`src/rtl/uart_pkg.sv`:
```
// uart_pkg: shared definitions for the 8N1 UART PHY.
//   - 2-bit RX/TX FSM state encodings
//   - 8N1 frame constants and the default line rate
package uart_pkg;

  localparam int DATA_BITS    = 8;
  localparam int FRAME_BITS   = 10;     // start + 8 data + stop
  localparam int DEFAULT_BAUD = 115200;

  typedef enum logic [1:0] {
    RX_IDLE  = 2'd0,
    RX_START = 2'd1,
    RX_DATA  = 2'd2,
    RX_STOP  = 2'd3
  } rx_state_t;

  typedef enum logic [1:0] {
    TX_IDLE  = 2'd0,
    TX_START = 2'd1,
    TX_DATA  = 2'd2,
    TX_STOP  = 2'd3
  } tx_state_t;

endpackage

```
`src/rtl/uart_phy_baud_timer.sv`:
```
// baud_timer: loadable bit-period down-counter shared by the RX and TX paths.
// Ports:
//   clk50MHz  system clock
//   rst       synchronous active-high reset (counter clears)
//   load      load CLKS_PER_BIT-1, or CLKS_PER_BIT/2-1 when half=1
//   half      select the half-period load (RX start-bit centring)
//   en        count enable; tick is only produced while enabled
//   tick      1-cycle pulse in the cycle the counter sits at 0; it reloads
//             the full period on that same edge
module baud_timer #(
  parameter int CLKS_PER_BIT = 434
) (
  input  logic clk50MHz,
  input  logic rst,
  input  logic load,
  input  logic half,
  input  logic en,
  output logic tick
);

  localparam int W = $clog2(CLKS_PER_BIT);
  localparam logic [W-1:0] FULL_M1 = W'(CLKS_PER_BIT - 1);
  localparam logic [W-1:0] HALF_M1 = W'(CLKS_PER_BIT / 2 - 1);

  logic [W-1:0] cnt;

  assign tick = en && (cnt == '0);

  always_ff @(posedge clk50MHz) begin
    if (rst)
      cnt <= '0;
    else if (load)
      cnt <= half ? HALF_M1 : FULL_M1;
    else if (en)
      cnt <= (cnt == '0) ? FULL_M1 : cnt - 1'b1;
  end

endmodule

```
`src/rtl/uart_phy.sv`:
```
// uart_phy: 8N1 UART transceiver on the 50 MHz system clock.
// Ports:
//   clk50MHz        system clock
//   rst             synchronous active-high reset
//   rx              asynchronous serial input (idle high)
//   tx              serial output (idle high)
//   data_out        last received byte, held until the next good byte
//   data_out_valid  1-cycle pulse when data_out updates
//   data_in         byte to transmit, captured on acceptance
//   data_in_valid   transmit request, accepted when !busy
//   busy            transmitter occupied (10 bit periods per frame)
//   frame_err       1-cycle pulse on a bad stop bit (UART_FRAMING_CHECK_EN only)
// Build option: define UART_FRAMING_CHECK_EN to drop bytes with a bad stop
// bit and report them on frame_err; otherwise every byte is delivered.
module uart_phy import uart_pkg::*; #(
  parameter int CLK_FREQ     = 50000000,
  parameter int BAUD         = DEFAULT_BAUD,
  parameter int CLKS_PER_BIT = CLK_FREQ / BAUD
) (
  input  logic       clk50MHz,
  input  logic       rst,
  input  logic       rx,
  output logic       tx,
  output logic [7:0] data_out,
  output logic       data_out_valid,
  input  logic [7:0] data_in,
  input  logic       data_in_valid,
  output logic       busy
`ifdef UART_FRAMING_CHECK_EN
  ,
  output logic       frame_err
`endif
);

  localparam int RXT = 0;
  localparam int TXT = 1;
  localparam logic [2:0] LAST_BIT = 3'(DATA_BITS - 1);

  // one bit-period timer per direction
  logic [1:0] bt_load, bt_half, bt_en, bt_tick;

  for (genvar i = 0; i < 2; i++) begin : g_bt
    baud_timer #(.CLKS_PER_BIT(CLKS_PER_BIT)) u_bt (
      .clk50MHz (clk50MHz),
      .rst      (rst),
      .load     (bt_load[i]),
      .half     (bt_half[i]),
      .en       (bt_en[i]),
      .tick     (bt_tick[i])
    );
  end

  // ---------------- RX ----------------
  // 2-flop synchronizer plus one history flop for edge detect; all reset
  // to the idle level so reset release never looks like a start edge.
  logic [1:0] rx_sync;
  logic       rx_prev;
  logic       rx_s, rx_fall, rx_arm;

  always_ff @(posedge clk50MHz) begin
    if (rst) begin
      rx_sync <= 2'b11;
      rx_prev <= 1'b1;
    end else begin
      rx_sync <= {rx_sync[0], rx};
      rx_prev <= rx_sync[1];
    end
  end

  assign rx_s    = rx_sync[1];
  assign rx_fall = rx_prev & ~rx_s;

  rx_state_t  rx_st;
  logic [2:0] rx_idx;
  logic [7:0] rx_sh;

`ifdef UART_FRAMING_CHECK_EN
  // after a framing error, stay disarmed until the line is seen high again
  logic rx_hold;
  assign rx_arm = rx_fall && !rx_hold;
`else
  assign rx_arm = rx_fall;
`endif

  assign bt_load[RXT] = (rx_st == RX_IDLE) && rx_arm;
  assign bt_half[RXT] = 1'b1;   // first wait lands mid start bit
  assign bt_en[RXT]   = (rx_st != RX_IDLE);

  always_ff @(posedge clk50MHz) begin
    if (rst) begin
      rx_st          <= RX_IDLE;
      rx_idx         <= '0;
      rx_sh          <= '0;
      data_out       <= '0;
      data_out_valid <= 1'b0;
`ifdef UART_FRAMING_CHECK_EN
      frame_err      <= 1'b0;
      rx_hold        <= 1'b0;
`endif
    end else begin
      data_out_valid <= 1'b0;
`ifdef UART_FRAMING_CHECK_EN
      frame_err      <= 1'b0;
      if (rx_st == RX_IDLE && rx_s) rx_hold <= 1'b0;
`endif
      case (rx_st)
        RX_IDLE:
          if (rx_arm) rx_st <= RX_START;
        RX_START:
          if (bt_tick[RXT]) begin
            if (rx_s) rx_st <= RX_IDLE;       // too short: glitch
            else begin
              rx_st  <= RX_DATA;
              rx_idx <= '0;
            end
          end
        RX_DATA:
          if (bt_tick[RXT]) begin
            rx_sh  <= {rx_s, rx_sh[7:1]};     // LSB arrives first
            rx_idx <= rx_idx + 3'd1;
            if (rx_idx == LAST_BIT) rx_st <= RX_STOP;
          end
        RX_STOP:
          if (bt_tick[RXT]) begin
            rx_st <= RX_IDLE;
`ifdef UART_FRAMING_CHECK_EN
            if (!rx_s) begin
              frame_err <= 1'b1;
              rx_hold   <= 1'b1;
            end else begin
              data_out       <= rx_sh;
              data_out_valid <= 1'b1;
            end
`else
            data_out       <= rx_sh;
            data_out_valid <= 1'b1;
`endif
          end
        default: rx_st <= RX_IDLE;
      endcase
    end
  end

  // ---------------- TX ----------------
  // busy mirrors tx_st != TX_IDLE but is kept as its own register so the
  // output is flop-driven.
  tx_state_t  tx_st;
  logic [2:0] tx_idx;
  logic [7:0] tx_sh;
  logic       tx_go;

  assign tx_go        = data_in_valid && !busy;
  assign bt_load[TXT] = tx_go;
  assign bt_half[TXT] = 1'b0;
  assign bt_en[TXT]   = (tx_st != TX_IDLE);

  always_ff @(posedge clk50MHz) begin
    if (rst) begin
      tx_st  <= TX_IDLE;
      tx_idx <= '0;
      tx_sh  <= '0;
      tx     <= 1'b1;
      busy   <= 1'b0;
    end else begin
      case (tx_st)
        TX_IDLE:
          if (tx_go) begin
            tx_st  <= TX_START;
            tx_sh  <= data_in;
            tx_idx <= '0;
            tx     <= 1'b0;
            busy   <= 1'b1;
          end
        TX_START:
          if (bt_tick[TXT]) begin
            tx_st <= TX_DATA;
            tx    <= tx_sh[0];
            tx_sh <= {1'b0, tx_sh[7:1]};
          end
        TX_DATA:
          if (bt_tick[TXT]) begin
            if (tx_idx == LAST_BIT) begin
              tx_st <= TX_STOP;
              tx    <= 1'b1;
            end else begin
              tx     <= tx_sh[0];
              tx_sh  <= {1'b0, tx_sh[7:1]};
              tx_idx <= tx_idx + 3'd1;
            end
          end
        TX_STOP:
          if (bt_tick[TXT]) begin
            tx_st <= TX_IDLE;
            tx    <= 1'b1;
            busy  <= 1'b0;
          end
        default: tx_st <= TX_IDLE;
      endcase
    end
  end

endmodule
```
`config.mk`:
```
export PLATFORM = ihp-sg13g2
export DESIGN_NAME = uart_phy
export DESIGN_NICKNAME = d
export VERILOG_FILES = /design/src/rtl/uart_pkg.sv /design/src/rtl/uart_phy_baud_timer.sv /design/src/rtl/uart_phy.sv
export SDC_FILE = /design/constraint.sdc
export NUM_CORES = 1
export LEC_CHECK = 0
export ABC_AREA = 1
export BUFFER_PORTS_ARGS = -buffer_cell sg13g2_buf_2
export CORE_MARGIN = 20
export CORE_UTILIZATION = 39
export DETAILED_ROUTE_END_ITERATION = 8
export HOLD_SLACK_MARGIN = 0.15
export SLEW_MARGIN = 10
export SYNTH_ARGS = -nofsm -noshare
export SYNTH_HDL_FRONTEND = slang
export SYNTH_SLANG_ARGS = --single-unit
```
`constraint.sdc`:
```
create_clock -name clk50MHz -period 1.45 [get_ports clk50MHz]
set_clock_uncertainty 0.15 [all_clocks]
set_input_delay 0.2175 -clock clk50MHz [delete_from_list [all_inputs] [get_ports clk50MHz]]
set_output_delay 0.2175 -clock clk50MHz [all_outputs]
set_load 0.005 [all_outputs]
```
`ihp-sg13g2_excerpts/config.mk`:
```
# Excerpt of ihp-sg13g2/config.mk
# A value set with ?= is a default, which the design's own settings replace.
export DONT_USE_CELLS += \
sg13g2_lgcp_1 \
sg13g2_sighold \
sg13g2_slgcp_1 \
sg13g2_dfrbp_2
export IO_PLACER_V ?= Metal2
export IO_PLACER_H ?= Metal3
export CORE_MARGIN ?= 17.5
export PLACE_DENSITY ?= 0.65
export MIN_ROUTING_LAYER    ?= Metal2
export MAX_ROUTING_LAYER    ?= Metal5
```
`ihp-sg13g2_excerpts/tech.lef`:
```
# Excerpt of ihp-sg13g2/lef/sg13g2_tech.lef
LAYER Metal2
  TYPE ROUTING ;
  DIRECTION VERTICAL ;
  PITCH 0.48 ;
  WIDTH 0.20 ;
END Metal2
LAYER Metal3
  TYPE ROUTING ;
  DIRECTION HORIZONTAL ;
  PITCH 0.42 ;
  WIDTH 0.20 ;
END Metal3
LAYER Metal4
  TYPE ROUTING ;
  DIRECTION VERTICAL ;
  PITCH 0.48 ;
  WIDTH 0.20 ;
END Metal4
LAYER Metal5
  TYPE ROUTING ;
  DIRECTION HORIZONTAL ;
  PITCH 0.42 ;
  WIDTH 0.20 ;
END Metal5
# Excerpt of ihp-sg13g2/lef/sg13g2_stdcell.lef
SITE CoreSite
  CLASS CORE ;
  SIZE 0.48 BY 3.78 ;
END CoreSite
```
`ihp-sg13g2_excerpts/setRC.tcl`:
```
# Excerpt of ihp-sg13g2/setRC.tcl
# Resistance in kohm and capacitance in pF, per um of wire. Final timing uses extracted values instead.
set_layer_rc -layer Metal2 -resistance 2.53519E-03 -capacitance 1.69121E-04
set_layer_rc -layer Metal3 -resistance 1.54329E-03 -capacitance 1.82832E-04
set_layer_rc -layer Metal4 -resistance 6.31424E-04 -capacitance 1.66454E-04
set_layer_rc -layer Metal5 -resistance 6.84051E-04 -capacitance 8.57431E-05
set_wire_rc -signal -resistance 2.07259E-03 -capacitance 1.73072E-04
set_wire_rc -clock -resistance 2.48603E-03 -capacitance 1.44812E-04
```
`ihp-sg13g2_excerpts/cells.lib`:
```
/* Excerpt of the cell library that the flow read, with its values unchanged. It holds, for a
   selection of cell families, the type with the most instances after synthesis of the first run.
   Some cells of the worst setup path after layout of the first run are included. Delay tables are
   given for some arcs of that path. Further tables are examples, with their first few index points
   only. Other cells, attributes and tables are omitted. */
/* ihp-sg13g2/lib/sg13g2_stdcell_typ_1p20V_25C.lib */
library (sg13g2_stdcell_typ_1p20V_25C) {
  delay_model : table_lookup;
  capacitive_load_unit (1,pf);
  leakage_power_unit : "1pW";
  time_unit : "1ns";
  voltage_unit : "1V";
  nom_temperature : 25;
  nom_voltage : 1.2;
  operating_conditions (sg13g2_stdcell_typ_1p20V_25C) {
    process : 1;
    temperature : 25;
    voltage : 1.2;
  }
  power_lut_template (POWER_7x7ds1) {
    variable_1 : input_transition_time;
    variable_2 : total_output_net_capacitance;
  }
  lu_table_template (TIMING_DELAY_7x7ds1) {
    variable_1 : input_net_transition;
    variable_2 : total_output_net_capacitance;
  }
  power_lut_template (passive_POWER_7x1ds1) {
    variable_1 : input_transition_time;
  }
  cell (sg13g2_a21oi_1) {
    area : 9.072;
    cell_leakage_power : 114.477;
    pin (Y) {
      direction : "output";
      function : "!((A1*A2)+B1)";
      internal_power () {
        related_pin : "B1";
        rise_power (POWER_7x7ds1) {
          index_1 ("0.0186, 0.0966, 0.174");
          index_2 ("0.001, 0.0234, 0.039");
          values ( \
            "0.00220478, 0.00264468, 0.0026041", \
            "0.00214634, 0.00240001, 0.00244723", \
            "0.00229774, 0.00232475, 0.00238325" \
          );
        }
      }
    }
    pin (A1) {
      direction : "input";
      capacitance : 0.00301392;
    }
    pin (A2) {
      direction : "input";
      capacitance : 0.00304949;
    }
    pin (B1) {
      direction : "input";
      capacitance : 0.00287829;
    }
  }
  cell (sg13g2_buf_2) {
    area : 9.072;
    pin (X) {
      direction : "output";
      function : "A";
      timing () {
        related_pin : "A";
        timing_sense : positive_unate;
        timing_type : combinational;
        cell_rise (TIMING_DELAY_7x7ds1) {
          index_1 ("0.0186, 0.0966, 0.174, 0.3294, 0.6408, 1.263, 2.5074");
          index_2 ("0.001, 0.0468, 0.078, 0.1296, 0.216, 0.36, 0.6");
          values ( \
            "0.0560683, 0.126202, 0.169967, 0.241918, 0.362315, 0.562233, 0.895548", \
            "0.0935084, 0.164723, 0.20844, 0.280341, 0.400506, 0.601202, 0.934418", \
            "0.117733, 0.190429, 0.234213, 0.306203, 0.42641, 0.626761, 0.960431", \
            "0.152792, 0.229717, 0.272788, 0.344359, 0.46425, 0.664215, 0.997503", \
            "0.200937, 0.287749, 0.330368, 0.401223, 0.520785, 0.719891, 1.05289", \
            "0.26609, 0.368462, 0.411913, 0.48229, 0.601108, 0.800279, 1.13212", \
            "0.354724, 0.48041, 0.528316, 0.600564, 0.719995, 0.917843, 1.24889" \
          );
        }
      }
    }
    pin (A) {
      direction : "input";
      capacitance : 0.00261926;
    }
  }
  cell (sg13g2_dfrbpq_1) {
    area : 48.9888;
    cell_leakage_power : 510.516;
    pin (Q) {
      direction : "output";
      function : "IQ";
    }
    pin (CLK) {
      direction : "input";
      capacitance : 0.00276968;
      internal_power () {
        rise_power (passive_POWER_7x1ds1) {
          index_1 ("0.0186, 0.0966, 0.174");
          values ( \
            "0.0110468, 0.0106605, 0.0106869" \
          );
        }
      }
    }
    pin (D) {
      direction : "input";
      capacitance : 0.00141962;
    }
    pin (RESET_B) {
      direction : "input";
      capacitance : 0.00508666;
    }
    ff (IQ,IQN) {
      clear : "RESET_B'";
      clocked_on : "CLK";
      next_state : "D";
    }
  }
  cell (sg13g2_inv_1) {
    area : 5.4432;
    cell_leakage_power : 63.0032;
    pin (Y) {
      direction : "output";
      function : "!(A)";
    }
    pin (A) {
      direction : "input";
      capacitance : 0.00286745;
    }
  }
  cell (sg13g2_nand2_1) {
    area : 7.2576;
    cell_leakage_power : 81.2456;
    pin (Y) {
      direction : "output";
      function : "!(A*B)";
      timing () {
        related_pin : "A";
        timing_sense : negative_unate;
        timing_type : combinational;
        cell_rise (TIMING_DELAY_7x7ds1) {
          index_1 ("0.0186, 0.0966, 0.174, 0.3294, 0.6408, 1.263, 2.5074");
          index_2 ("0.001, 0.0234, 0.039, 0.0648, 0.108, 0.18, 0.3");
          values ( \
            "0.022718, 0.0868603, 0.130096, 0.20142, 0.320847, 0.520133, 0.85146", \
            "0.0437056, 0.129513, 0.174291, 0.246105, 0.365471, 0.565524, 0.89649", \
            "0.0541793, 0.163308, 0.213434, 0.287968, 0.407899, 0.606988, 0.938816", \
            "0.0673349, 0.215685, 0.278617, 0.36541, 0.493274, 0.695091, 1.0268", \
            "0.0822709, 0.29173, 0.37664, 0.49014, 0.644312, 0.865312, 1.20561", \
            "0.0964593, 0.388683, 0.511224, 0.665425, 0.871485, 1.1448, 1.53076", \
            "0.10454, 0.507495, 0.681373, 0.905076, 1.19194, 1.56387, 2.05647" \
          );
        }
      }
    }
    pin (A) {
      direction : "input";
      capacitance : 0.00288593;
    }
    pin (B) {
      direction : "input";
      capacitance : 0.00297812;
    }
  }
  cell (sg13g2_nor2_1) {
    area : 7.2576;
    cell_leakage_power : 82.9235;
    pin (Y) {
      direction : "output";
      function : "!(A+B)";
    }
    pin (A) {
      direction : "input";
      capacitance : 0.00304068;
    }
    pin (B) {
      direction : "input";
      capacitance : 0.00291906;
    }
  }
  cell (sg13g2_nor2b_1) {
    area : 9.072;
    pin (Y) {
      direction : "output";
      function : "!(A+!B_N)";
      timing () {
        related_pin : "B_N";
        timing_sense : positive_unate;
        timing_type : combinational;
        cell_rise (TIMING_DELAY_7x7ds1) {
          index_1 ("0.0186, 0.0966, 0.174, 0.3294, 0.6408, 1.263, 2.5074");
          index_2 ("0.001, 0.0234, 0.039, 0.0648, 0.108, 0.18, 0.3");
          values ( \
            "0.0718906, 0.203199, 0.292994, 0.441362, 0.689935, 1.10338, 1.79305", \
            "0.105429, 0.236985, 0.327056, 0.475574, 0.724119, 1.13847, 1.82787", \
            "0.126989, 0.258726, 0.348764, 0.49739, 0.746092, 1.15988, 1.85035", \
            "0.15766, 0.290193, 0.380441, 0.529099, 0.777586, 1.19165, 1.88131", \
            "0.199678, 0.335331, 0.425212, 0.574097, 0.822785, 1.23694, 1.92687", \
            "0.257633, 0.399417, 0.489182, 0.638048, 0.887326, 1.3009, 1.99071", \
            "0.33249, 0.488753, 0.578974, 0.728364, 0.977157, 1.39116, 2.08124" \
          );
        }
      }
    }
    pin (A) {
      direction : "input";
      capacitance : 0.00292348;
    }
    pin (B_N) {
      direction : "input";
      capacitance : 0.00226593;
    }
  }
}
```
### Word-level counts from Yosys, hierarchy flattened

Cells that the tools add are included.

* logic and storage cells: 114
* input bits: 12
* output and inout bits: 11
* register bits: 58

* muxes and demuxes: 42
* add/sub/neg operators: 4
* bitwise operators: 3
* reductions and logical operators: 29
* eq/ne operators: 20

Operators by type and width (count)
* $mux W8: 6
* $mux W9: 4
* $pmux W8 S3: 1
* $mux W2: 11
* $logic_not A9 Y1: 2
* $mux W3: 6
* $sub A9 B1 Y9 const B: 2
* $pmux W2 S4: 2
* $reduce_and A5 Y1: 3
* $ne A2 B1 Y1 const B: 7
* $reduce_bool A2 Y1: 7
* $pmux W3 S2: 2
* $reduce_and A4 Y1: 3
* $ne A2 B2 Y1 const B: 5
* $eq A2 B2 Y1 const B: 4
* $mux W1: 8
* $add A3 B1 Y3 const B: 2
* $eq A3 B3 Y1 const B: 2
* $reduce_or A2 Y1: 3
* $eq A2 B1 Y1 const B: 2
* $logic_and A1 B1 Y1: 4
* $logic_not A2 Y1: 2
* $pmux W1 S4: 1
* $reduce_and A2 Y1: 2
* other kinds (6): 7

### Longest topological paths before layout

Gate-level depths: netlist of the first run.

* word-level depth: 4
* gate-level depth with buffers: 8
* mapped depth without buffers: 8

### Hierarchy

Synthesis of the first run repeated with hierarchy kept, for this count alone.

* cell total of the unflattened synthesis: 374
* area, all modules: 5492.2 µm²

Modules (own cells, without submodules)
* uart_phy: area each 3583.4 µm², cells each 236, times used 1, seq. area each 1959.6 µm²
* baud_timer: area each 954.4 µm², cells each 69, times used 2, seq. area each 440.9 µm²

### Worst setup path after synthesis of the first run

OpenSTA, ideal clock, no wires.

* kind: reg2reg
* start point: register g_bt[0].u_bt.cnt[0]
* end point: register data_out[5]
* cell stages (with the launch flop): 9
* arrival: 0.980 ns
* required time: 1.178 ns
* setup slack: 0.198 ns
* library setup time: 0.122 ns
* clock period less this slack: 1.252 ns
* path buffers: 2
* path through: dfrbpq_1 -> nor2_2 -> nand3_1 -> nor3_2 -> nand2b_1 -> buf_4 -> buf_4 -> o21ai_1 -> a21oi_1

* longest elaborated chain between the ends: 3

RTL lines
* start, declared: RTL line uart_phy_baud_timer.sv:25 `logic [W-1:0] cnt;`
* start signal, assigned: RTL line uart_phy_baud_timer.sv:33 `cnt <= half ? HALF_M1 : FULL_M1;`
* start signal, assigned: RTL line uart_phy_baud_timer.sv:35 `cnt <= (cnt == '0) ? FULL_M1 : cnt - 1'b1;`
* $logic_not A9 Y1: RTL line uart_phy_baud_timer.sv:27 `assign tick = en && (cnt == '0);`
* $logic_and A1 B1 Y1: RTL line uart_phy_baud_timer.sv:27
* $reduce_and A2 Y1 (no line)
* end signal, assigned: RTL line uart_phy.sv:135 `data_out <= rx_sh;`
* end, declared: RTL line uart_phy.sv:24 `output logic [7:0] data_out,`

Every way passes these cells.
A chain may end at the register's enable or synchronous reset.

### Worst setup path in the final report of the first run

* start point: input data_in_valid
* end point: register tx_sh[4]

* longest elaborated chain between the ends: 3

RTL lines
* start, declared: RTL line uart_phy.sv:27 `input logic data_in_valid,`
* $logic_and A1 B1 Y1: RTL line uart_phy.sv:152 `assign tx_go = data_in_valid && !busy;`
* $ne A2 B1 Y1 (no line)
* $reduce_and A5 Y1 (no line)
* end signal, assigned: RTL line uart_phy.sv:169 `tx_sh <= data_in;`
* end signal, assigned: RTL line uart_phy.sv:178 `tx_sh <= {1'b0, tx_sh[7:1]};`
* end signal, assigned: RTL line uart_phy.sv:187 `tx_sh <= {1'b0, tx_sh[7:1]};`
* end, declared: RTL line uart_phy.sv:149 `logic [7:0] tx_sh;`

Every way passes these cells.

### Cells and area after synthesis of the first run, for the excerpt's cell types

Instances and area
* nand2_1: count 61, total area 442.7 µm²
* dfrbpq_1: count 58, total area 2841.4 µm²
* a21oi_1: count 53, total area 480.8 µm²
* inv_1: count 49, total area 266.7 µm²
* nor2_1: count 33, total area 239.5 µm²
* nor2b_1: count 12, total area 108.9 µm²
* types not in the excerpt (16): count 90, total area 876.4 µm²
* total: count 356, total area 5256.3 µm²

### Cell delays on the worst setup path of the routed design of the first run

Extracted parasitics: loads include the wires, and delays are computed at the effective capacitance, not at the whole load.

* kind: in2reg
* arrival at the input port: 0.2175 ns

Arcs
* dlygate4sd3_1: arc A -> X, edge in and out rise -> rise, wire delay to the input 0.0000 ns, input transition 0.0001 ns, fanout 1, output load 0.0031 pF, arc delay 0.3428 ns
* buf_2: arc A -> X, edge in and out rise -> rise, wire delay to the input 0.0000 ns, input transition 0.0350 ns, fanout 1, output load 0.0036 pF, arc delay 0.0678 ns
* nor2b_2: arc B_N -> Y, edge in and out rise -> rise, wire delay to the input 0.0000 ns, input transition 0.0204 ns, fanout 7, output load 0.0377 pF, arc delay 0.1878 ns
* nor2_1: arc B -> Y, edge in and out rise -> fall, wire delay to the input 0.0005 ns, input transition 0.1709 ns, fanout 2, output load 0.0108 pF, arc delay 0.0972 ns
* nor3_2: arc B -> Y, edge in and out fall -> rise, wire delay to the input 0.0001 ns, input transition 0.0684 ns, fanout 5, output load 0.0231 pF, arc delay 0.1804 ns
* nand2_2: arc B -> Y, edge in and out rise -> fall, wire delay to the input 0.0002 ns, input transition 0.1751 ns, fanout 8, output load 0.0388 pF, arc delay 0.1786 ns
* nand2_1: arc A -> Y, edge in and out fall -> rise, wire delay to the input 0.0004 ns, input transition 0.1432 ns, fanout 1, output load 0.0027 pF, arc delay 0.0576 ns
* nor2b_1: arc B_N -> Y, edge in and out rise -> rise, wire delay to the input 0.0000 ns, input transition 0.0449 ns, fanout 1, output load 0.0040 pF, arc delay 0.1010 ns

* arrival: 1.4320 ns
* required time: 1.5030 ns
* setup slack: 0.0710 ns

==> results of run 1 <==
## worst paths after layout
path	from	to	slack (ns)	cells after the start
worst max-delay path	data_in_valid	tx_sh[4]	0.07	8
worst min-delay path	g_bt[0].u_bt.cnt[5]	g_bt[0].u_bt.cnt[5]	0.15	2
worst max register to register	g_bt[1].u_bt.cnt[4]	tx_sh[4]	0.11	8
worst min register to register	g_bt[0].u_bt.cnt[5]	g_bt[0].u_bt.cnt[5]	0.15	2
## metal layers
metal | track usage | wire [µm] | vias to the layer above
Metal2 | 0.126 | 4690 | 1026
Metal5 | 0 | 0 | -
Metal3 | 0.0732 | 3180 | 18
Metal1 | - | - | 1412
Metal4 | 0 | 84 | 0
## report_power, final
group | internal (µW) | total, µW | switching [µW]
Combinational | 383 | 903 | 520
Clock | 841 | 1300 | 458
Sequential | 2480 | 2560 | 79.2
## synth_stat cells
cell	instances	area share
a21o_1	3	0.0072
a21oi_1	53	0.091
and2_1	1	0.0017
buf_1	6	0.0083
buf_4	3	0.0083
dfrbpq_1	58	0.54
inv_1	49	0.051
inv_2	1	0.0014
nand2_1	61	0.084
nand2_2	3	0.0062
nand2b_1	12	0.021
nand3_1	22	0.038
nand3b_1	3	0.0072
nor2_1	33	0.046
nor2_2	1	0.0021
nor2b_1	12	0.021
nor2b_2	1	0.0024
nor3_1	5	0.0086
nor3_2	2	0.0062
o21ai_1	24	0.041
tiehi	1	0.0014
xnor2_1	2	0.0055
## worst max-delay path, stage by stage
cell and delay [ns]:
dlygate4sd3_1 0.34, buf_2 0.07, nor2b_2 0.19, nor2_1 0.10
nor3_2 0.18, nand2_2 0.18, nand2_1 0.06, nor2b_1 0.10
## cell type report
type,count,area (µm²)
Timing Repair Buffer,67,720
Fill cell,776,6380
Clock inverter,6,32.7
Clock buffer,17,392
Sequential cell,58,2840
Tie cell,58,421
Multi-Input combinational cell,238,2050
Inverter,50,274
## registers in the layout (all words and copies together), names as in the netlist
signal          cells
tx_sh               8
busy                1
rx_sync             2
rx_idx              3
rx_st               2
g_bt.u_bt.cnt      18
tx_idx              3
data_out            8
rx_sh               8
tx_st               2
data_out_valid      1
rx_prev             1
tx                  1
## what timing repair did
| item | in CTS | in global routing |
|---|---|---|
| setup endpoints to repair | 0 | 18 |
| setup buffers | 0 | 1 |
| hold endpoints to repair | 35 | 0 |
| hold buffers | 20 | 0 |
| gates resized for setup | 0 | 3 |
## cells by family after synthesis
group	synth area share
other	0.00138
buffers and inverters	0.0687
xor gates and xnor gates	0.00552
AOI/OAI and AO/OA	0.140
DFF	0.541
and+or+nand+nor	0.244
## per-stage QoR
| stage | utilization | setup WS (ns) | hold WS [ns] | power, µW | std cells |
|---|---|---|---|---|---|
| after global routing | 0.513 | 0.0000893 | 0.173 | 5000 | 494 |
| after floorplan | - | 0.198 | 0.103 | 3230 | 413 |
| after CTS | 0.512 | 0.0277 | 0.152 | 4780 | 493 |
| final | 0.513 | 0.0710 | 0.150 | 4760 | 494 |
| after detailed placement | 0.455 | 0.0849 | 0.111 | 3440 | 450 |
| after global placement | 0.455 | 0.124 | 0.107 | 3420 | 450 |
==> metrics.md, run 1 <==
| Metric | Value |
|---|---|
| #FFs+latches synth | `58` |
| Maxcap violations | `0` |
| Vias | `2,456` |
| Peak supply drop | `13.3 mV` |
| CTS sink count | `58` |
| N_diodes | `0` |
| Die width | `156 µm` |
| Slew Viols, Final | `0` |
| Clock Tree Buf Depth | `2` |
| Status | `finished with violations` |
| Post-detailed-route wirelength per cell | `16.1 µm` |
| Shortest period the worst path allows | `1.38 ns` |
| Count of final setup violators | `0` |
| Setup tns final | `0 ns` |
| Nature of the critical path startpoint | `input pin` |
| Global-route wire length before repair | `13.3 mm` |
| Drt total wl | `7.96 mm` |
| WS Path Type | `input pin to flip-flop` |
| Cells after Synth | `356` |
| Min-Delay Path Class | `flip-flop to flip-flop` |
| Final GP Congestion | `0.470` |
| CTS HTree Levels | `4` |
| Routed Antenna Nets | `0` |
| CORE AREA | `13,100 µm²` |
| Largest net degree at the start of global routing | `17` |
| Clock root buffer | `buf_4` |
| CP endpoint kind | `flip-flop` |
| CTS Buf Count | `17` |
| Synth warnings | `1` |
| PwrDens | `707 nW/µm²` |
| Vias/cell | `4.97` |
| Initial Util | `0.401` |
| # Taps | `0` |
| Vias in the first global route | `2,463` |
| Least-Margin Pin Slew | `0.201 ns` |
| Final net count | `502` |
| Chip height | `156 µm` |
| Static Leak | `0.431 µW` |
| CTS tree | `done` |
| IO Pins | `23` |
| Max-fanout violation count | `1` |
| First-pass iteration count of the detailed router | `4` |
| Worst skew pair latency | `0.33 ns` |
| Sequential share of the synthesized area | `0.541` |
| Final Hold Violating Endpoints | `0` |
| Finished Cell Area | `6740 µm²` |
| Most used cells in the layout excluding fill and tap cells | `nand2_1 (60), dfrbpq_1 (58), tiehi (58), inv_1 (55), a21oi_1 (53)` |
| Antenna violations before repair | `0` |
| Final period utilization | `0.951` |
| GRT Total Usage | `0.0481` |
| Achievable Freq | `725 MHz` |
| WP data required | `1.50 ns` |
| Commonest non-fill, non-tap cell in the layout | `nand2_1` |
| Relative slew slack | `0.920` |
| Die ar. | `24,400 µm²` |
| Placed Area | `5970 µm²` |
| Synthesis-to-layout area growth | `28.1%` |
| RSZ-0062 raised after global routing | `false` |
| Final global-route overflow total | `0` |
| Mean Syn Cell Area | `14.8 µm²` |
| Hpwl dp | `5.80 mm` |
| Synth unique cells | `22` |
| Worst Path Max Fanout | `8` |
| Cell Area, Synth | `5260 µm²` |
| Core Rows | `30` |
| Critical Path AT | `1.43 ns` |
| Failing checks | `max-fanout violations` |
| Initial DRC count | `109` |
| Share of cells above drive strength 1 | `0.107` |
| IO buf count | `22` |
| DRC | `0` |
| Clk slew on worst S/H paths | `0.03 ns` |
(Power assumes the default switching activity.)
==> run 2: changes to the inputs <==
Settings changed: ABC_AREA 1 to not set, CORE_ASPECT_RATIO set to 0.5, SYNTH_HIERARCHICAL set to 1.
==> run 2 against run 1 <==
Net effect: the flow finishes with violations (max-fanout violations, negative setup slack); non-clock buffer count grew 22; critical path depth is the same; final cell count is the same; power grew 6.2%; design area grew 11%; core utilization grew 5.1 points; combinational power shrank 56%; die area grew 5.0%; maximum frequency shrank 6.3%; largest power group is now the clock network.
==> metrics.md, run 2 <==
| Metric | Value |
|---|---|
| Antenna violations before repair | `0` |
| IO buf count | `22` |
| Synthesis-to-layout area growth | `37.1%` |
| Largest net degree at the start of global routing | `17` |
| Placed Instances | `440` |
| Largest register FFs | `18` |
| CTS Buf Count | `17` |
| Failing checks | `max-fanout violations, negative setup slack` |
| Max layer used | `Metal4` |
| DRC | `0` |
| Nature of the critical path startpoint | `flip-flop` |
| CTS sink count | `58` |
| Core Rows | `21` |
| Top-count cell post-synth | `dfrbpq_1` |
| Share of cells above drive strength 1 | `0.154` |
| Worst skew pair latency | `0.29 ns` |
| Vias in the first global route | `2,698` |
| Cell taking the most area after synthesis | `dfrbpq_1` |
| Least-Margin Pin Slew | `0.214 ns` |
| CTS HTree Levels | `4` |
| FF-to-FF Start | `g_bt[1].u_bt/cnt[1]` |
| Synth area leaders | `dfrbpq_1 (52%), a21oi_1 (7.0%), nand2_1 (6.3%), nor3_1 (3.7%), xnor2_1 (2.9%)` |
| Synth unique cells | `34` |
| Static Leak | `0.404 µW` |
| Maxcap violations | `0` |
| Vias | `2,596` |
| WP data required | `1.46 ns` |
| Final worst setup slack | `-0.0221 ns` |
| CTS tree | `done` |
| Vias/cell | `5.26` |
| DR WL Metal4 | `83 µm` |
| Most used cells in the layout excluding fill and tap cells | `tiehi (59), dfrbpq_1 (57), buf_1 (53), nand2_1 (44), a21oi_1 (42)` |
| Status | `finished with violations` |
| Top reg by flops | `g_bt.u_bt/cnt` |
| Commonest non-fill, non-tap cell in the layout | `tiehi` |
| Chip height | `124 µm` |
| Clk slew on worst S/H paths | `0.03 ns` |
| # Taps | `0` |
| Final period utilization | `1.02` |
| CORE AREA | `13,200 µm²` |
| Global-route wire length before repair | `15.2 mm` |
| CP endpoint kind | `flip-flop` |
| Mean Syn Cell Area | `16.5 µm²` |
| Initial Util | `0.412` |
| RSZ-0062 raised after global routing | `true` |
| Slew Viols, Final | `0` |
| Sequential share of the synthesized area | `0.522` |
| Final global-route overflow total | `0` |
| Shortest period the worst path allows | `1.47 ns` |
| GRT Total Usage | `0.0504` |
| Synth warnings | `5` |
| R2R depth | `8` |
| #FFs+latches synth | `58` |
| Top_reg_cell synth | `dfrbpq_1` |
| PwrDens | `677 nW/µm²` |
| Routed Antenna Nets | `0` |
| Hold Path Origin | `data_out[0]` |
| Critical Path AT | `1.49 ns` |
| Die width | `207 µm` |
| Achievable Freq | `679 MHz` |
| Top-area cell type share of the netlist area | `0.522` |
| Relative slew slack | `0.915` |
| IO Pins | `23` |
| Worst Path Max Fanout | `6` |
| Clock Tree Buf Depth | `2` |
| Hold Path Depth | `2` |
| CP startpoint | `g_bt[1].u_bt/cnt[1]` |
| Initial DRC count | `98` |
| Placed Area | `6300 µm²` |
| Drt total wl | `9.27 mm` |
| WS Path Type | `flip-flop to flip-flop` |
| Final Hold Violating Endpoints | `0` |
| Die ar. | `25,600 µm²` |
| Count of final setup violators | `7` |
| Min-Delay Path Class | `flip-flop to flip-flop` |
| First-pass iteration count of the detailed router | `4` |
| Post-detailed-route wirelength per cell | `18.8 µm` |
| Final net count | `493` |
| N_diodes | `0` |
| Final Non-Filler Cells | `494` |
| Cell Area, Synth | `5450 µm²` |
| Max-fanout violation count | `1` |
| Routed length on Metal3 | `4.05 mm` |
| Finished Cell Area | `7460 µm²` |
| WL Metal2 | `5.14 mm` |
| Peak supply drop | `27.4 mV` |
| Clock root buffer | `buf_8` |
| Cells after Synth | `330` |
| Final GP Congestion | `0.472` |
| Hpwl dp | `6.63 mm` |
| Post-synth top cells | `dfrbpq_1 (58), nand2_1 (47), a21oi_1 (42)` |
==> run 2: worst paths after layout <==
kind                 endpoint  slack [ns]
setup / recovery     tx_sh[5]       -0.02
hold / removal    data_out[0]        0.15
setup reg to reg     tx_sh[5]       -0.02
hold reg to reg   data_out[0]        0.15
==> run 2: cell families after synthesis <==
group	Yosys count	share of synthesized area
flops	58	0.522
xor+xnor	11	0.0293
mux	1	0.00333
simple gates	154	0.263
other cells	4	0.00533
compound gates	73	0.134
buf+inv	29	0.0427
==> run 2: power breakdown <==
group | switching [µW] | internal [µW]
sequential | 33.4 | 2270
combinational | 210 | 183
clock | 633 | 1730
==> run 2: stage by stage <==
| stage | setup WS (ns) | utilization | setup TNS (ns) | hold slack, ns | total power, µW |
|---|---|---|---|---|---|
| after floorplan | -0.0394 | - | -0.292 | 0.116 | 2570 |
| after global placement | -0.0506 | 0.476 | -0.304 | 0.124 | 2670 |
| after detailed placement | -0.0766 | 0.476 | -0.491 | 0.126 | 2670 |
| after CTS | -0.0440 | 0.556 | -0.203 | 0.0280 | 5070 |
| after global routing | -0.165 | 0.565 | -1.56 | 0.162 | 5210 |
| final | -0.0221 | 0.565 | -0.0654 | 0.148 | 5060 |
==> run 2: layout make-up <==
| type | count | area, µm² |
|---|---|---|
| Timing Repair Buffer | 89 | 869 |
| Tie cell | 60 | 435 |
| Fill cell | 739 | 5760 |
| Multi-Input combinational cell | 239 | 2380 |
| Clock buffer | 26 | 815 |
| Clock inverter | 6 | 32.7 |
| Inverter | 16 | 92.5 |
| Sequential cell | 58 | 2840 |
==> run 2: critical path, cell delays in order (launching register included) <==
cell and delay, ns:
dfrbpq_1 0.18, or4_1 0.24, nor3_2 0.10, and2_2 0.15, nand3b_1 0.10, nand2b_2 0.13, buf_4 0.09, a221oi_1 0.15
nor3_1 0.07
==> run 2: repair_timing <==
action,CTS,global route
endpoints found under the hold margin,19,1
hold buffers,11,1
setup buffers,3,7
setup endpoints to repair,11,30
pin swaps,8,16
gates resized for setup,4,6
==> run 2: routing by layer <==
metal   vias up  track usage
Metal1     1439            -
Metal4        0            0
Metal2     1132        0.120
Metal5        -            0
Metal3       25       0.0850
==> run 3: changes to the inputs <==
Settings changed: CELL_PAD_IN_SITES_DETAIL_PLACEMENT set to 1, CELL_PAD_IN_SITES_GLOBAL_PLACEMENT set to 1, CORE_ASPECT_RATIO 0.5 to not set, PLACE_DENSITY_LB_ADDON set to 0.1.
==> run 3 against run 2 <==
Net effect: the flow still finishes with violations (max-fanout violations, negative setup slack); flip-flop and latch count stayed put; critical path depth stayed put; die area is 2.2% lower; critical path type unchanged.
==> metrics.md, run 3 (synthesis gave the netlist of run 2 again) <==
| Metric | Value |
|---|---|
| Maxcap violations | `0` |
| Worst skew pair latency | `0.33 ns` |
| Status | `finished with violations` |
| Drt total wl | `10.2 mm` |
| FILL cells | `924` |
| Core Rows | `30` |
| Static Leak | `0.375 µW` |
| Slew Viols, Final | `0` |
| Critical Path Max Stage Delay | `0.22 ns` |
| Initial Util | `0.408` |
| Clock root buffer | `buf_4` |
| Vias in the first global route | `2,779` |
| CORE AREA | `13,300 µm²` |
| WS Path Type | `flip-flop to flip-flop` |
| Hold Path Depth | `1` |
| RSZ-0062 raised after global routing | `true` |
| DRC | `0` |
| Relative slew slack | `0.908` |
| Vias | `2,603` |
| Hpwl dp | `7.52 mm` |
| Achievable Freq | `679 MHz` |
| Count of final setup violators | `5` |
| IO Pins | `23` |
| Stages on worst setup path | `8` |
| # Taps | `0` |
| Cell Chain, Critical Path | `or4_1, nor3_2, and2_2, nand3b_1, nand2b_2, buf_4, a221oi_1, nor3_1` |
| CTS sink count | `58` |
| IO buf count | `22` |
| Post-detailed-route wirelength per cell | `20.8 µm` |
| CTS tree | `done` |
| Shortest period the worst path allows | `1.47 ns` |
| Antenna violations before repair | `0` |
| Buf/Inv on CP | `1` |
| CTS HTree Levels | `4` |
| GRT Total Usage | `0.0582` |
| Post-Place Worst Slack | `-0.0492 ns` |
| Largest register FFs | `18` |
| CP endpoint kind | `flip-flop` |
| Least-Margin Pin Slew | `0.230 ns` |
| Die width | `158 µm` |
| N_diodes | `0` |
| Min-Delay Path Class | `flip-flop to flip-flop` |
| Max-fanout violation count | `1` |
| Final period utilization | `1.02` |
| Peak supply drop | `5.06 mV` |
| Nature of the critical path startpoint | `flip-flop` |
| Top reg by flops | `g_bt.u_bt/cnt` |
| Vias/cell | `5.32` |
| Global-route wire length before repair | `16.4 mm` |
| Failing checks | `max-fanout violations, negative setup slack` |
| Reg2reg setup slack | `-0.02 ns` |
| Most used cells in the layout excluding fill and tap cells | `tiehi (59), dfrbpq_1 (57), buf_1 (46), nand2_1 (38), a21oi_1 (36)` |
| R2R depth | `8` |
| Largest net degree at the start of global routing | `17` |
| First-pass iteration count of the detailed router | `4` |
| Final GP Congestion | `0.475` |
| Synthesis-to-layout area growth | `31.2%` |
| Die ar. | `25,000 µm²` |
| Final worst setup slack | `-0.0232 ns` |
| Clock Tree Buf Depth | `2` |
| CP delay by family, top | `simple AND/OR/NAND/NOR gates` |
| Total power | `4020 µW` |
| Clk slew on worst S/H paths | `0.03 ns` |
| Share of cells above drive strength 1 | `0.180` |
| Initial DRC count | `90` |
| Final net count | `497` |
| Routed Antenna Nets | `0` |
| Placed Area | `6320 µm²` |
| Critical Path AT | `1.53 ns` |
| Finished Cell Area | `7150 µm²` |
| Slowest cell on the critical path | `or4_1` |
| Chip height | `158 µm` |
| Final global-route overflow total | `0` |
| WP data required | `1.50 ns` |
| PwrDens | `563 nW/µm²` |
| Worst Path Max Fanout | `5` |
| Final Hold Violating Endpoints | `0` |
| Commonest non-fill, non-tap cell in the layout | `tiehi` |
| CTS Buf Count | `17` |
==> run 3: layer usage <==
layer	vias up	wire [µm]	track usage	share of wire
Metal4	0	82	0	0.0081
Metal5	-	0	0	0
Metal1	1433	-	-	-
Metal2	1151	6010	0.154	0.59
Metal3	19	4070	0.0863	0.40
==> run 3: path summary, 6_finish.rpt <==
check / from / end
worst max-delay path: g_bt[1].u_bt/cnt[1] / tx_sh[6]
worst min-delay path: rx_sync[0] / rx_sync[1]
worst max register to register: g_bt[1].u_bt/cnt[1] / tx_sh[6]
worst min register to register: rx_sync[0] / rx_sync[1]
==> run 3: stage by stage <==
| stage | std cells | hold WS, ns | TNS, ns | utilization |
|---|---|---|---|---|
| 2_1_floorplan | 386 | 0.116 | -0.292 | - |
| 3_3_place_gp | 442 | 0.123 | 0 | 0.474 |
| 3_5_place_dp | 442 | 0.135 | -0.285 | 0.474 |
| 4_1_cts | 481 | 0.150 | -0.152 | 0.524 |
| 5_1_grt | 489 | 0.162 | -1.04 | 0.536 |
| 6_report | 489 | 0.143 | -0.0544 | 0.536 |
==> run 3: report_power, final <==
| part | internal [µW] | switching (µW) |
|---|---|---|
| combinational | 187 | 216 |
| sequential | 2260 | 34.4 |
| clock | 841 | 481 |
==> run 3: repair_timing <==
| item | in CTS | in global routing |
|---|---|---|
| pin swaps | 7 | 16 |
| endpoints found under the hold margin | 25 | 0 |
| hold buffers | 13 | 0 |
| gates cloned | 0 | 0 |
| endpoints found under the setup margin | 12 | 31 |
| resized for setup | 3 | 20 |
| setup buffers | 3 | 8 |
==> run 3: layout make-up <==
cell class / instances / area, µm² / area share
Clock inverter: 6 / 32.7 / 0.00457
Tie cell: 60 / 435 / 0.0609
Timing Repair Buffer: 93 / 924 / 0.129
Sequential cell: 58 / 2840 / 0.398
Clock buffer: 17 / 392 / 0.0549
Multi-Input combinational cell: 239 / 2430 / 0.340
Inverter: 16 / 92.5 / 0.0130
